## src/rtl/dmem_lsu.sv

```systemverilog
// dmem_lsu: load/store unit sitting directly in front of a byte-enabled
// 32-bit data memory with separate read/write word-address ports.
//
// Ports:
//   clk, rstn          clock, asynchronous active-low reset
//   req_*              CPU request (valid/ready, we, funct3, byte addr, wdata)
//   resp_*             one-cycle response pulse with extended load data / error
//   mem_*              memory side: byte enables, lane-shifted write data,
//                      read/write word addresses, write enable, read data in
//
// One request is in flight at a time. Misaligned or illegal accesses are
// answered with resp_err and never touch the memory ports.
module dmem_lsu #(
   parameter int unsigned ADDR_W = 15,
   parameter int unsigned RD_LAT = 0
) (
   input  logic              clk,
   input  logic              rstn,
   input  logic              req_valid,
   output logic              req_ready,
   input  logic              req_we,
   input  logic [2:0]        req_funct3,
   input  logic [31:0]       req_addr,
   input  logic [31:0]       req_wdata,
   output logic              resp_valid,
   output logic [31:0]       resp_rdata,
   output logic              resp_err,
   output logic [3:0]        mem_byteena,
   output logic [31:0]       mem_data,
   output logic [ADDR_W-1:0] mem_rdaddress,
   output logic [ADDR_W-1:0] mem_wraddress,
   output logic              mem_wren,
   input  logic [31:0]       mem_q
);

   localparam int unsigned CNT_W = (RD_LAT > 0) ? $clog2(RD_LAT + 1) : 1;

   typedef enum logic [1:0] {
      S_IDLE,
      S_WRITE,
      S_RD_WAIT,
      S_RESP
   } state_e;

   state_e             state_q, state_d;
   logic               req_ready_q, req_ready_d;
   logic [CNT_W-1:0]   cnt_q, cnt_d;
   logic [2:0]         funct3_q, funct3_d;
   logic [1:0]         off_q, off_d;
   logic               resp_valid_q, resp_valid_d;
   logic               resp_err_q, resp_err_d;
   logic [31:0]        resp_rdata_q, resp_rdata_d;
   logic [3:0]         byteena_q, byteena_d;
   logic               wren_q, wren_d;
   logic [31:0]        data_q, data_d;
   logic [ADDR_W-1:0]  rdaddr_q, rdaddr_d;
   logic [ADDR_W-1:0]  wraddr_q, wraddr_d;

   logic               accept_c;
   logic [1:0]         off_c;
   logic [ADDR_W-1:0]  word_addr_c;
   logic               legal_c;
   logic [3:0]         be_c;
   logic [31:0]        st_data_c;
   logic [7:0]         byte_c;
   logic [15:0]        half_c;
   logic [31:0]        load_c;
   logic               unused_addr_c;

   // req_ready_q is only ever high in IDLE, so it alone qualifies acceptance
   assign accept_c      = req_valid & req_ready_q;
   assign off_c         = req_addr[1:0];
   assign word_addr_c   = req_addr[ADDR_W+1:2];
   assign unused_addr_c = ^req_addr[31:ADDR_W+2];

   // Legality: funct3 set depends on direction, then natural alignment
   always_comb begin
      legal_c = 1'b0;
      case (req_funct3)
         3'b000:  legal_c = 1'b1;
         3'b001:  legal_c = ~off_c[0];
         3'b010:  legal_c = (off_c == 2'b00);
         3'b100:  legal_c = ~req_we;
         3'b101:  legal_c = ~req_we & ~off_c[0];
         default: legal_c = 1'b0;
      endcase
   end

   // Store lanes: replicate data across the word, enable only target bytes
   always_comb begin
      be_c      = 4'b1111;
      st_data_c = req_wdata;
      case (req_funct3[1:0])
         2'b00: begin
            be_c      = 4'(4'b0001 << off_c);
            st_data_c = {4{req_wdata[7:0]}};
         end
         2'b01: begin
            be_c      = 4'(4'b0011 << off_c);
            st_data_c = {2{req_wdata[15:0]}};
         end
         default: begin
            be_c      = 4'b1111;
            st_data_c = req_wdata;
         end
      endcase
   end

   // Load extraction and sign/zero extension from the captured request
   always_comb begin
      case (off_q)
         2'd1:    byte_c = mem_q[15:8];
         2'd2:    byte_c = mem_q[23:16];
         2'd3:    byte_c = mem_q[31:24];
         default: byte_c = mem_q[7:0];
      endcase
      half_c = off_q[1] ? mem_q[31:16] : mem_q[15:0];
      case (funct3_q)
         3'b000:  load_c = {{24{byte_c[7]}}, byte_c};
         3'b001:  load_c = {{16{half_c[15]}}, half_c};
         3'b100:  load_c = {24'h0, byte_c};
         3'b101:  load_c = {16'h0, half_c};
         default: load_c = mem_q;
      endcase
   end

   // Next-state and registered-output logic
   always_comb begin
      state_d      = state_q;
      cnt_d        = cnt_q;
      funct3_d     = funct3_q;
      off_d        = off_q;
      resp_valid_d = 1'b0;
      resp_err_d   = 1'b0;
      resp_rdata_d = resp_rdata_q;
      byteena_d    = 4'b0000;
      wren_d       = 1'b0;
      data_d       = data_q;
      rdaddr_d     = rdaddr_q;
      wraddr_d     = wraddr_q;

      case (state_q)
         S_IDLE: begin
            if (accept_c) begin
               funct3_d = req_funct3;
               off_d    = off_c;
               if (!legal_c) begin
                  state_d      = S_RESP;
                  resp_valid_d = 1'b1;
                  resp_err_d   = 1'b1;
                  resp_rdata_d = 32'h0;
               end else if (req_we) begin
                  // Enables and address are registered together so they are
                  // stable for the whole write cycle
                  state_d   = S_WRITE;
                  wren_d    = 1'b1;
                  byteena_d = be_c;
                  data_d    = st_data_c;
                  wraddr_d  = word_addr_c;
               end else begin
                  state_d  = S_RD_WAIT;
                  cnt_d    = '0;
                  rdaddr_d = word_addr_c;
               end
            end
         end
         S_WRITE: begin
            state_d      = S_RESP;
            resp_valid_d = 1'b1;
            resp_rdata_d = 32'h0;
         end
         S_RD_WAIT: begin
            // mem_q is captured on the last RD_WAIT edge
            if (cnt_q == CNT_W'(RD_LAT)) begin
               state_d      = S_RESP;
               resp_valid_d = 1'b1;
               resp_rdata_d = load_c;
            end else begin
               cnt_d = cnt_q + CNT_W'(1);
            end
         end
         S_RESP: begin
            state_d = S_IDLE;
         end
         default: begin
            state_d = S_IDLE;
         end
      endcase

      req_ready_d = (state_d == S_IDLE);
   end

   // State and output registers; reset aborts any access in flight
   always_ff @(posedge clk or negedge rstn) begin
      if (!rstn) begin
         state_q      <= S_IDLE;
         req_ready_q  <= 1'b0;
         cnt_q        <= '0;
         funct3_q     <= 3'b000;
         off_q        <= 2'b00;
         resp_valid_q <= 1'b0;
         resp_err_q   <= 1'b0;
         resp_rdata_q <= 32'h0;
         byteena_q    <= 4'b0000;
         wren_q       <= 1'b0;
         data_q       <= 32'h0;
         rdaddr_q     <= '0;
         wraddr_q     <= '0;
      end else begin
         state_q      <= state_d;
         req_ready_q  <= req_ready_d;
         cnt_q        <= cnt_d;
         funct3_q     <= funct3_d;
         off_q        <= off_d;
         resp_valid_q <= resp_valid_d;
         resp_err_q   <= resp_err_d;
         resp_rdata_q <= resp_rdata_d;
         byteena_q    <= byteena_d;
         wren_q       <= wren_d;
         data_q       <= data_d;
         rdaddr_q     <= rdaddr_d;
         wraddr_q     <= wraddr_d;
      end
   end

   assign req_ready     = req_ready_q;
   assign resp_valid    = resp_valid_q;
   assign resp_err      = resp_err_q;
   assign resp_rdata    = resp_rdata_q;
   assign mem_byteena   = byteena_q;
   assign mem_wren      = wren_q;
   assign mem_data      = data_q;
   assign mem_rdaddress = rdaddr_q;
   assign mem_wraddress = wraddr_q;

endmodule

```

## config.mk

```make
export PLATFORM = asap7
export DESIGN_NAME = dmem_lsu
export DESIGN_NICKNAME = d
export VERILOG_FILES = /design/src/rtl/dmem_lsu.sv
export SDC_FILE = /design/constraint.sdc
export NUM_CORES = 1
export LEC_CHECK = 0
export ABC_AREA = 1
export BUFFER_PORTS_ARGS = -buffer_cell BUFx2_ASAP7_75t_R
export CAP_MARGIN = 20
export CORE_MARGIN = 3
export CORE_UTILIZATION = 58
export CORNER = BC
export DETAILED_ROUTE_END_ITERATION = 12
export PLACE_DENSITY_LB_ADDON = 0.05
export SYNTH_ARGS = -nofsm -noshare
export SYNTH_HDL_FRONTEND = slang
export SYNTH_SLANG_ARGS = --single-unit
export TNS_END_PERCENT = 1
```

## constraint.sdc

```tcl
# times in ps, capacitances in fF
create_clock -name clk -period 300 [get_ports clk]
set_input_delay 30 -clock clk [delete_from_list [all_inputs] [get_ports clk]]
set_output_delay 30 -clock clk [all_outputs]
set_load 2 [all_outputs]
```

==> metrics.csv, run 1 <==
stage;metric;value;unit
outcome;status;completed;
final_layout;Layout fillers;820;
clock_network;post-cts sizing count;0;
sta;Hold Fails Final Rpt;0;
floorplanning;number of I/O pins;205;
global_routing;total track usage;8.39;%
critical_path;worst flop-to-flop path startpoint;state_q[1]$_DFF_PN0_;
pwr;Power Density;22300;nW/um^2
sta;actual slew at the worst max-slew pin;154;ps
clock_network;clock root buffer;BUFx4;
pwr;Psw;0.00122;W
logic_synthesis;area fraction of the dominant cell type after synthesis;44.5;%
pwr;total internal power;0.00138;W
sta;crit path time final;240;ps
routing;drt first pass iters;4;
logic_synthesis;most frequent cell after synthesis;OAI21x1;
clock_network;TritonCTS buffer count;9;
floorplanning;die height;18.6;um
flow_run;# Max-Cap Violations;0;
routing;Post-DRT Antenna Nets;0;
final_layout;fraction of layout cells with a size suffix above 1;32.8;%
clock_network;worst skew pair latency;50;ps
pwr;Tot Pwr;0.00260;W
clock_network;# Post-CTS Setup Buffers;0;
clock_network;htree depth;3;
critical_path;R2R cell count;5;
global_routing;largest net degree at the start of global routing;63;
sta;final setup TNS;0;ps
sta;Setup Viol. Count Final;0;
floorplanning;Initial Utilization;60.7;%
routing;M3 Wirelength;1120;um
worst_hold_path;worst hold start;req_wdata[18];
logic_synthesis;Mapped Cells;689;
logic_synthesis;Syn Area/Cell;0.135;sq um
clock_network;Reg clk slew, reported paths;23;ps
logic_synthesis;Synth Flop Type;DFFASRHQNx1;
logic_synthesis;register area share after synthesis;44.5;%
routing;Routed WL per cell;2.20;um
final_layout;Synth-to-Final Area Change;25.5;%
sta;Max Slew Vio Count;0;
sta;Rel. slew slack;51.8;%
logic_synthesis;FFs w/ async S/R, synth;100;%
pwr;Peak supply drop;6.29;mV
pwr;Gate power share;58.0;%
floorplanning;num rows;45;
logic_synthesis;flop and latch count out of synthesis;109;
floorplanning;Core Area;153;sq um
place;gpl congestion;0.556;
critical_path;r2r setup slk;60;ps
worst_hold_path;Worst Hold Depth;4;
clock_network;CTS tree;built;
worst_hold_path;Hold EP;mem_data[18]$_DFFE_PN0P_;
critical_path;CP Data Arrival Time;277;ps
logic_synthesis;Post-Synthesis Cell Area;92.8;sq um
logic_synthesis;top post-synthesis cells by area;DFFASRHQNx1 45%, OAI21x1 22%, INVx1 7.3%;
sta;period utilisation layout;80.0;%
floorplanning;Die W;18.6;um
sta;worst-case clock skew;3.35;ps
routing;starting DRC count in detailed routing;191;
critical_path;RR Endpoint;mem_rdaddress[13]$_DFFE_PN0P_;
critical_path;Worst Path Required;337;ps
critical_path;crit path kind;reg -> reg;
sta;Max Clk Rate;4170;MHz
clock_network;Longest Clk Path Bufs;2;
routing;Via density;6.40;
critical_path;Crit Path Max Fanout;15;
place;HPWL after DPL;1940;um
routing;Post-Route WL;2460;um
sta;RSZ-0062 raised after global routing;false;
place;Port-buffer cells;189;
logic_synthesis;synth unique cells;27;
global_routing;first-pass GRT wire length;3680;um
logic_synthesis;area leader, netlist;DFFASRHQNx1;
final_layout;ANT cells;0;
routing;vias after detailed routing;7139;
logic_synthesis;Synth warnings;1;
final_layout;NumNets Final;1123;
pwr;P_leak;53.0;nW
clock_network;total clock sinks;109;
clock_network;CTS hold repair buffers;41;
pwr;Flop pwr share;31.0;%
global_routing;vias in the first global route;6838;
logic_synthesis;Post-synth top cells;177 x OAI21x1, 154 x INVx1, 109 x DFFASRHQNx1;
routing;wl on M2;727;um
pwr;sw frac;46.8;%
floorplanning;full die area;348;sq um
worst_hold_path;Worst Hold Class;in -> reg;
routing;Remaining DRCs;0;
critical_path;Crit. End Element;flip-flop;
pwr;clock share of power;10.9;%
critical_path;Startpoint Class;flip-flop;
global_routing;grt ovf;0;
routing;wire length on M4;396;um
==> state kept, by name, indices dropped and copies added, names as in the netlist <==
register / count
state_q: 2
funct3_q: 3
resp_valid: 1
mem_rdaddress: 15
mem_byteena: 4
resp_rdata: 32
resp_err: 1
mem_wren: 1
mem_wraddress: 15
off_q: 2
req_ready: 1
mem_data: 32
==> cell type report <==
| class | instances | area, sq um | share of cell area (%) |
|---|---|---|---|
| clock buffers | 12 | 1.14 | 0.977 |
| clock inverters | 4 | 0.583 | 0.501 |
| inverters | 160 | 7.19 | 6.17 |
| multi-input cells | 383 | 40.4 | 34.7 |
| flip-flops and latches | 109 | 41.3 | 35.5 |
| well taps | 90 | 2.62 | 2.25 |
| tie cells | 109 | 4.77 | 4.10 |
| repair buffers | 248 | 18.4 | 15.8 |
==> metal layers <==
metal / vias to the layer above / part of all wire, % / global-route usage [%]
M7: - / 0 / 0
M2: 3789 / 30 / 15.8
M3: 523 / 45 / 16.0
M5: 0 / 8.7 / 4.45
M1: 2694 / - / -
M4: 133 / 16 / 5.09
M6: 0 / 0 / 0
==> critical path, stage by stage (launching register included) <==
cell	delay [ps]
DFFASRHQNx1	51
AND4x1	38
BUFx3	28
INVx3	11
OR4x1	68
OAI21x1	21
==> power by group through the flow <==
stage / clock, W / combinational [W] / sequential (W)
after global routing: 0.000300 / 0.00159 / 0.000817
after global placement: 0 / 0.00149 / 0.000821
after floorplan: 0 / 0.00118 / 0.000803
after CTS: 0.000284 / 0.00152 / 0.000808
final: 0.000284 / 0.00151 / 0.000808
after detailed placement: 0 / 0.00151 / 0.000824
==> worst max-delay path by stage <==
stage | to | from | slack, ps | cells after the start
global placement | resp_rdata[18]$_DFFE_PN0P_ | req_funct3[1] | 62 | 9
CTS | mem_rdaddress[13]$_DFFE_PN0P_ | state_q[1]$_DFF_PN0_ | 61 | 5
finish | mem_rdaddress[13]$_DFFE_PN0P_ | state_q[1]$_DFF_PN0_ | 60 | 5
floorplan | resp_rdata[17]$_DFFE_PN0P_ | funct3_q[0]$_DFFE_PN0P_ | 99 | 7
detailed placement | mem_data[26]$_DFFE_PN0P_ | req_funct3[1] | 57 | 9
global route | mem_rdaddress[13]$_DFFE_PN0P_ | state_q[1]$_DFF_PN0_ | 46 | 6
==> kinds of logic (layout without fill, tap and decap cells) <==
family	count (synthesis)	count (layout)	synth area share [%]
AOI/OAI and AO/OA	252	252	30.2
buffers and inverters	196	424	11.9
and+or+nand+nor	130	130	13.1
DFF	109	109	44.5
other	1	109	0.0471
xor gates and xnor gates	1	1	0.173
==> cells in the final DEF (no fill, tap or decap), types with 9 or more instances in the layout <==
cell type and instances:
AOI21x1 9, BUFx2 238, OA21x2 17, NAND2x1 59, DFFASRHQNx1 109, BUFx3 10, NOR2x1 27, AND2x2 33
TIEHIx1 109, AO21x1 40, INVx1 154, BUFx4 9, OAI21x1 177
==> stage by stage <==
step                      hold WS [ps]  cells  util [%]  cell area, sq um  setup WS, ps
after global routing             -1.00   1115      76.2               116          46.2
after global placement            37.9   1053      72.8               111          61.8
final                             1.19   1115      76.2               116          60.0
after CTS                       0.0539   1110      75.9               116          61.1
after detailed placement          38.2   1053      72.8               111          57.3
after floorplan                   13.1    797         -              97.5          98.8
(Power assumes the default switching activity.)
==> inputs of run 2 (changes only) <==
--- a/config.mk
+++ b/config.mk
@@ -9,7 +9,7 @@
 export BUFFER_PORTS_ARGS = -buffer_cell BUFx2_ASAP7_75t_R
 export CAP_MARGIN = 20
 export CORE_MARGIN = 3
-export CORE_UTILIZATION = 58
+export CORE_UTILIZATION = 54
 export CORNER = BC
 export DETAILED_ROUTE_END_ITERATION = 12
 export PLACE_DENSITY_LB_ADDON = 0.05
==> constraint.sdc (replaced) <==
# times in ps, capacitances in fF
create_clock -name clk -period 230 [get_ports clk]
set_input_delay 23 -clock clk [delete_from_list [all_inputs] [get_ports clk]]
set_output_delay 23 -clock clk [all_outputs]
set_load 2 [all_outputs]
==> run 2 against run 1 <==
Sequential power grew 29%. Power grew 36%. Clock skew grew 1.3 ps. Utilization shrank 0.97 points. Clock-buffer cell count shrank 3. Cell area grew 7.1%. Fmax grew 14%. Global-route usage grew 0.060 points. Combinational power grew 38%. First-iteration DRC count grew 2.6%. Die area grew 5.0%.
==> metrics.csv, run 2 (same netlist as run 1, synthesis figures left out) <==
stage;metric;value;unit;change
clock_network;worst skew pair latency;52;ps;+2 ps
clock_network;total clock sinks;109;;unchanged
place;gpl congestion;0.573;;+3.0%
critical_path;delay-heaviest family, CP;compound AO/OA/AOI/OAI gates;;
floorplanning;Initial Utilization;56.0;%;-4.7 points
critical_path;r2r setup slk;19;ps;-41 ps
clock_network;CTS tree;built;;
routing;Post-DRT Antenna Nets;0;;unchanged
pwr;P_leak;58.7;nW;+11%
critical_path;crit path kind;reg -> reg;;
final_layout;Util after Layout;75.2;%;-0.97 points
critical_path;slowest stage delay, CP;46;ps;-22 ps
final_layout;most frequent cells in the layout;319 x BUFx2, 177 x OAI21x1, 154 x INVx1;;
sta;Hold Fails Final Rpt;0;;unchanged
sta;period utilisation layout;91.7;%;+12 points
final_layout;NumNets Final;1219;;+8.5%
routing;drt first pass iters;4;;unchanged
clock_network;TritonCTS buffer count;9;;unchanged
global_routing;first-pass GRT wire length;3930;um;+6.8%
clock_network;htree depth;3;;unchanged
sta;crit path time final;211;ps;-29.2 ps
sta;Setup Viol. Count Final;0;;unchanged
worst_hold_path;Hold EP;resp_err$_DFF_PN0_;;
critical_path;Critical path buffers and inverters;3;;+1
critical_path;RR Endpoint;resp_rdata[1]$_DFFE_PN0P_;;
critical_path;CP Data Arrival Time;249;ps;-27 ps
global_routing;largest net degree at the start of global routing;110;;+75%
floorplanning;die height;19.1;um;+2.5%
sta;worst-case clock skew;4.65;ps;+1.31 ps
place;HPWL after DPL;1980;um;+2.0%
clock_network;clock root buffer;BUFx4;;
flow_run;# Max-Cap Violations;0;;unchanged
routing;Post-Route WL;2570;um;+4.7%
routing;starting DRC count in detailed routing;196;;+2.6%
worst_hold_path;Worst Hold Depth;4;;unchanged
routing;Routed WL per cell;2.12;um;-3.9%
pwr;Tot Pwr;0.00353;W;+36%
final_layout;Layout fillers;852;;+3.9%
routing;vias after detailed routing;7528;;+5.4%
pwr;Peak supply drop;8.82;mV;+40%
sta;RSZ-0062 raised after global routing;false;;
final_layout;ANT cells;0;;unchanged
worst_hold_path;worst hold start;req_valid;;
clock_network;Longest Clk Path Bufs;2;;unchanged
final_layout;Synth-to-Final Area Change;34.4;%;
critical_path;Worst Path Required;268;ps;-68 ps
worst_hold_path;Worst Hold Class;in -> reg;;
global_routing;vias in the first global route;7362;;+7.7%
critical_path;R2R cell count;8;;+3
routing;Via density;6.20;;-3.2%
critical_path;Crit Path Max Fanout;8;;-7
outcome;status;completed;;
floorplanning;Die W;19.1;um;+2.5%
sta;actual slew at the worst max-slew pin;223;ps;+68.4 ps
critical_path;worst flop-to-flop path startpoint;off_q[0]$_DFFE_PN0P_;;
critical_path;Startpoint Class;flip-flop;;
critical_path;critical-path cell list;INVx1 > NAND2x1 > AO21x1 > INVx1 > OA21x2 > OAI21x1 > BUFx2 > OAI21x1;;
routing;Remaining DRCs;0;;unchanged
place;Port-buffer cells;189;;unchanged
floorplanning;number of I/O pins;205;;unchanged
critical_path;slowest CP cell;DFFASRHQNx1;;
sta;Rel. slew slack;30.4;%;-21 points
floorplanning;Core Area;166;sq um;+8.5%
global_routing;total track usage;8.45;%;+0.060 points
final_layout;fraction of layout cells with a size suffix above 1;38.5;%;+5.8 points
sta;Max Slew Vio Count;0;;unchanged
global_routing;grt ovf;0;;unchanged
pwr;Power Density;28300;nW/um^2;+27%
clock_network;Reg clk slew, reported paths;28;ps;+5 ps
final_layout;commonest non-fill, non-tap cell in the layout;BUFx2;;
sta;Max Clk Rate;4740;MHz;+14%
critical_path;Crit. End Element;flip-flop;;
floorplanning;num rows;47;;+4.4%
floorplanning;full die area;365;sq um;+5.0%
run 2: cell count changes in the layout (fill, tap and decap cells not counted), sizes merged:
cell and change:
CKINVDC +3, BUF +93
run 2: layout make-up:
| type | count | area, sq um | area share (%) |
|---|---|---|---|
| Tap cell | 94 | 2.74 | 2.20 |
| Timing Repair Buffer | 344 | 25.7 | 20.6 |
| Tie cell | 109 | 4.77 | 3.82 |
| Inverter | 160 | 7.19 | 5.76 |
| Sequential cell | 109 | 41.3 | 33.1 |
| Clock inverter | 7 | 1.66 | 1.33 |
| Multi-Input combinational cell | 383 | 40.4 | 32.4 |
| Clock buffer | 9 | 0.919 | 0.737 |
run 2: through the flow:
step / TNS (ps) / setup slack (ps) / instances / instance area, sq um / hold WS, ps
final: 0 / 19.1 / 1215 / 125 / 3.35
after global routing: 0 / 11.7 / 1215 / 125 / 2.25
after CTS: 0 / 19.8 / 1214 / 125 / 1.43
after detailed placement: -9.78 / -1.78 / 1068 / 112 / 38.2
after global placement: 0 / 6.58 / 1068 / 112 / 37.9
after floorplan: 0 / 28.8 / 797 / 97.5 / 6.10
run 2: timing repair:
item,in CTS,in global routing
setup endpoints to repair,16,0
hold endpoints to repair,108,9
gates resized for setup,0,0
hold buffers,129,1
setup buffers,1,0
run 2: routing by layer:
metal / part of all wire (%) / vias up / global-route usage, % / wire (um)
M4: 16 / 115 / 4.94 / 424
M7: 0 / - / 0 / 0
M3: 47 / 568 / 16.7 / 1210
M5: 6.7 / 0 / 3.49 / 173
M1: - / 2887 / - / -
M2: 30 / 3958 / 16.3 / 765
M6: 0 / 0 / 0 / 0
run 2: how the worst max path moves through the flow:
stage,from,end,slack [ps],cells past startpoint
detailed placement,off_q[1]$_DFFE_PN0P_,resp_rdata[17]$_DFFE_PN0P_,-2,7
global placement,off_q[1]$_DFFE_PN0P_,resp_rdata[20]$_DFFE_PN0P_,7,7
global route,off_q[0]$_DFFE_PN0P_,resp_rdata[0]$_DFFE_PN0P_,12,8
finish,off_q[0]$_DFFE_PN0P_,resp_rdata[1]$_DFFE_PN0P_,19,8
CTS,off_q[0]$_DFFE_PN0P_,resp_rdata[0]$_DFFE_PN0P_,20,8
floorplan,funct3_q[0]$_DFFE_PN0P_,resp_rdata[17]$_DFFE_PN0P_,29,7
run 2: report_power, final:
part | total (W) | switching, W | internal, W
logic | 0.00208 | 0.00127 | 0.000812
clock network | 0.000412 | 0.000283 | 0.000128
registers | 0.00104 | 0.000104 | 0.000936
total | 0.00353 | 0.00166 | 0.00188
run 2: worst register-to-register path, delay by kind of cell (launching register included):
kind            cells  stage delay (ps)
compound gates      4               74
buf+inv             3               58
flops               1               46
simple gates        1               21
==> inputs of run 3 (changes only) <==
--- a/config.mk
+++ b/config.mk
@@ -12,6 +12,7 @@
 export CORE_UTILIZATION = 54
 export CORNER = BC
 export DETAILED_ROUTE_END_ITERATION = 12
+export GPL_TIMING_DRIVEN = 0
 export PLACE_DENSITY_LB_ADDON = 0.05
 export SYNTH_ARGS = -nofsm -noshare
 export SYNTH_HDL_FRONTEND = slang
==> run 3 against run 2 <==
Via count is essentially flat. Clock skew shrank 1.6 ps. First-iteration DRC count shrank 18%. Clock-buffer cell count grew 4. Combinational power is essentially flat. Power shrank 0.49%. Register-to-register slack lost 9 ps.
==> metrics.csv, run 3 (same netlist as run 1, synthesis figures left out) <==
stage;metric;value;unit;change
place;Port-buffer cells;188;;-0.53%
critical_path;crit path kind;reg -> reg;;
place;HPWL after DPL;2010;um;+1.9%
sta;Hold Fails Final Rpt;0;;unchanged
pwr;Power Density;28000;nW/um^2;-1.1%
floorplanning;full die area;365;sq um;unchanged
critical_path;Startpoint Class;flip-flop;;
critical_path;R2R cell count;8;;unchanged
sta;final worst slack;10.2;ps;-8.90 ps
sta;RSZ-0062 raised after global routing;false;;
routing;Remaining DRCs;0;;unchanged
sta;actual slew at the worst max-slew pin;134;ps;-88.7 ps
routing;Via density;6.15;;-0.71%
final_layout;fraction of layout cells with a size suffix above 1;39.1;%;+0.52 points
clock_network;Longest Clk Path Bufs;2;;unchanged
clock_network;htree depth;3;;unchanged
critical_path;Crit. End Element;flip-flop;;
worst_hold_path;Worst Hold Class;in -> reg;;
global_routing;grt ovf;0;;unchanged
sta;WHS;1.86;ps;-1.49 ps
routing;drt first pass iters;4;;unchanged
floorplanning;Initial Utilization;56.0;%;unchanged
final_layout;commonest non-fill, non-tap cell in the layout;BUFx2;;
global_routing;first-pass GRT wire length;3860;um;-1.9%
sta;Max Clk Rate;4550;MHz;-4.1%
pwr;Tot Pwr;0.00351;W;-0.49%
clock_network;CTS tree;built;;
outcome;status;completed;;
critical_path;worst flop-to-flop path startpoint;off_q[1]$_DFFE_PN0P_;;
critical_path;CP Data Arrival Time;257;ps;+8 ps
critical_path;crit path to;resp_rdata[21]$_DFFE_PN0P_;;
floorplanning;Die W;19.1;um;unchanged
floorplanning;num rows;47;;unchanged
final_layout;Synth-to-Final Area Change;35.1;%;
clock_network;worst skew pair latency;49;ps;-2 ps
pwr;P_leak;61.8;nW;+5.2%
clock_network;Reg clk slew, reported paths;21;ps;-7 ps
critical_path;RR Endpoint;resp_rdata[21]$_DFFE_PN0P_;;
final_layout;Util after Layout;75.6;%;+0.42 points
routing;Routed WL per cell;2.11;um;-0.42%
floorplanning;number of I/O pins;205;;unchanged
place;gpl congestion;0.583;;+1.7%
sta;final setup TNS;0;ps;unchanged
floorplanning;Core Area;166;sq um;unchanged
final_layout;Multi-input gate area;40.4;sq um;unchanged
place;Place WS;11.2;ps;+13.0 ps
clock_network;TritonCTS buffer count;9;;unchanged
pwr;Peak supply drop;11.3;mV;+28%
routing;Post-Route WL;2580;um;+0.23%
critical_path;Crit Path Max Fanout;10;;+2
routing;starting DRC count in detailed routing;160;;-18%
sta;worst-case clock skew;3.03;ps;-1.63 ps
sta;Setup Viol. Count Final;0;;unchanged
sta;Rel. slew slack;58.2;%;+28 points
flow_run;# Max-Cap Violations;0;;unchanged
sta;Max Slew Vio Count;0;;unchanged
final_layout;flip-flop and latch area;41.3;sq um;unchanged
final_layout;NumNets Final;1228;;+0.74%
floorplanning;die height;19.1;um;unchanged
final_layout;Layout fillers;941;;+10%
critical_path;launch point of the worst path;off_q[1]$_DFFE_PN0P_;;
final_layout;most frequent cells in the layout;335 x BUFx2, 177 x OAI21x1, 153 x INVx1;;
global_routing;vias in the first global route;7089;;-3.7%
sta;period utilisation layout;95.6;%;+3.9 points
global_routing;largest net degree at the start of global routing;59;;-46%
global_routing;total track usage;8.40;%;-0.055 points
clock_network;total clock sinks;109;;unchanged
routing;Post-DRT Antenna Nets;0;;unchanged
critical_path;Worst Path Required;267;ps;about the same
routing;vias after detailed routing;7524;;-0.053%
clock_network;clock root buffer;BUFx4;;
critical_path;r2r setup slk;10;ps;-9 ps
final_layout;ANT cells;0;;unchanged
sta;crit path time final;220;ps;+8.90 ps
[run 3: how the worst min path moves through the flow]
stage	startpoint	end	slack [ps]	cells after the start
after floorplan	rstn	funct3_q[0]$_DFFE_PN0P_	6	0
after global placement	resp_rdata[1]$_DFFE_PN0P_	resp_rdata[1]$_DFFE_PN0P_	38	1
after detailed placement	resp_rdata[7]$_DFFE_PN0P_	resp_rdata[7]$_DFFE_PN0P_	38	1
after CTS	mem_q[15]	resp_rdata[15]$_DFFE_PN0P_	0.4	4
after global routing	req_addr[1]	off_q[1]$_DFFE_PN0P_	0.4	3
final	mem_q[15]	resp_rdata[15]$_DFFE_PN0P_	2	4
[run 3: routing by layer]
metal  wire length, um  track usage [%]  vias up
M1                   -                -     2903
M2                 843             16.9     3978
M3                1170             15.8      505
M4                 378             4.76      134
M5                 185             3.81        2
M6                   0                0        2
M7                   1                0        -
[run 3: critical path, stage by stage, from the launching register on]
cell and delay (ps):
DFFASRHQNx1 56, INVx2 22, NOR2x1 18, OAI21x1 13, NAND3x1 11, OAI21x1 29, BUFx3 32, OAI21x1 11
NAND2x1 11
[run 3: layout make-up]
cell class                 count  area share, %
buffer                        36           3.10
timing repair buffer         317           18.7
tie                          109           3.80
inverter                     160           5.74
sequential                   109           33.0
multi-input combinational    383           32.2
clock buffer                  13           1.22
clock inverter                 2          0.151
tap                           94           2.19
[run 3: per-stage QoR]
stage / instance area [sq um] / cells
detailed placement: 114 / 1080
global placement: 114 / 1079
finish: 125 / 1223
CTS: 125 / 1222
global route: 125 / 1223
floorplan: 97.5 / 797
[run 3: what timing repair did]
item / CTS / global route
hold buffers: 127 / 0
endpoints found under the hold margin: 142 / 0
resized for setup: 0 / 1
setup buffers: 0 / 1
setup endpoints to repair: 0 / 9
[run 3: where the power goes]
part / switching (W) / internal, W
combinational: 0.00127 / 0.000806
sequential: 0.000101 / 0.000936
clock: 0.000232 / 0.000170
total: 0.00160 / 0.00191
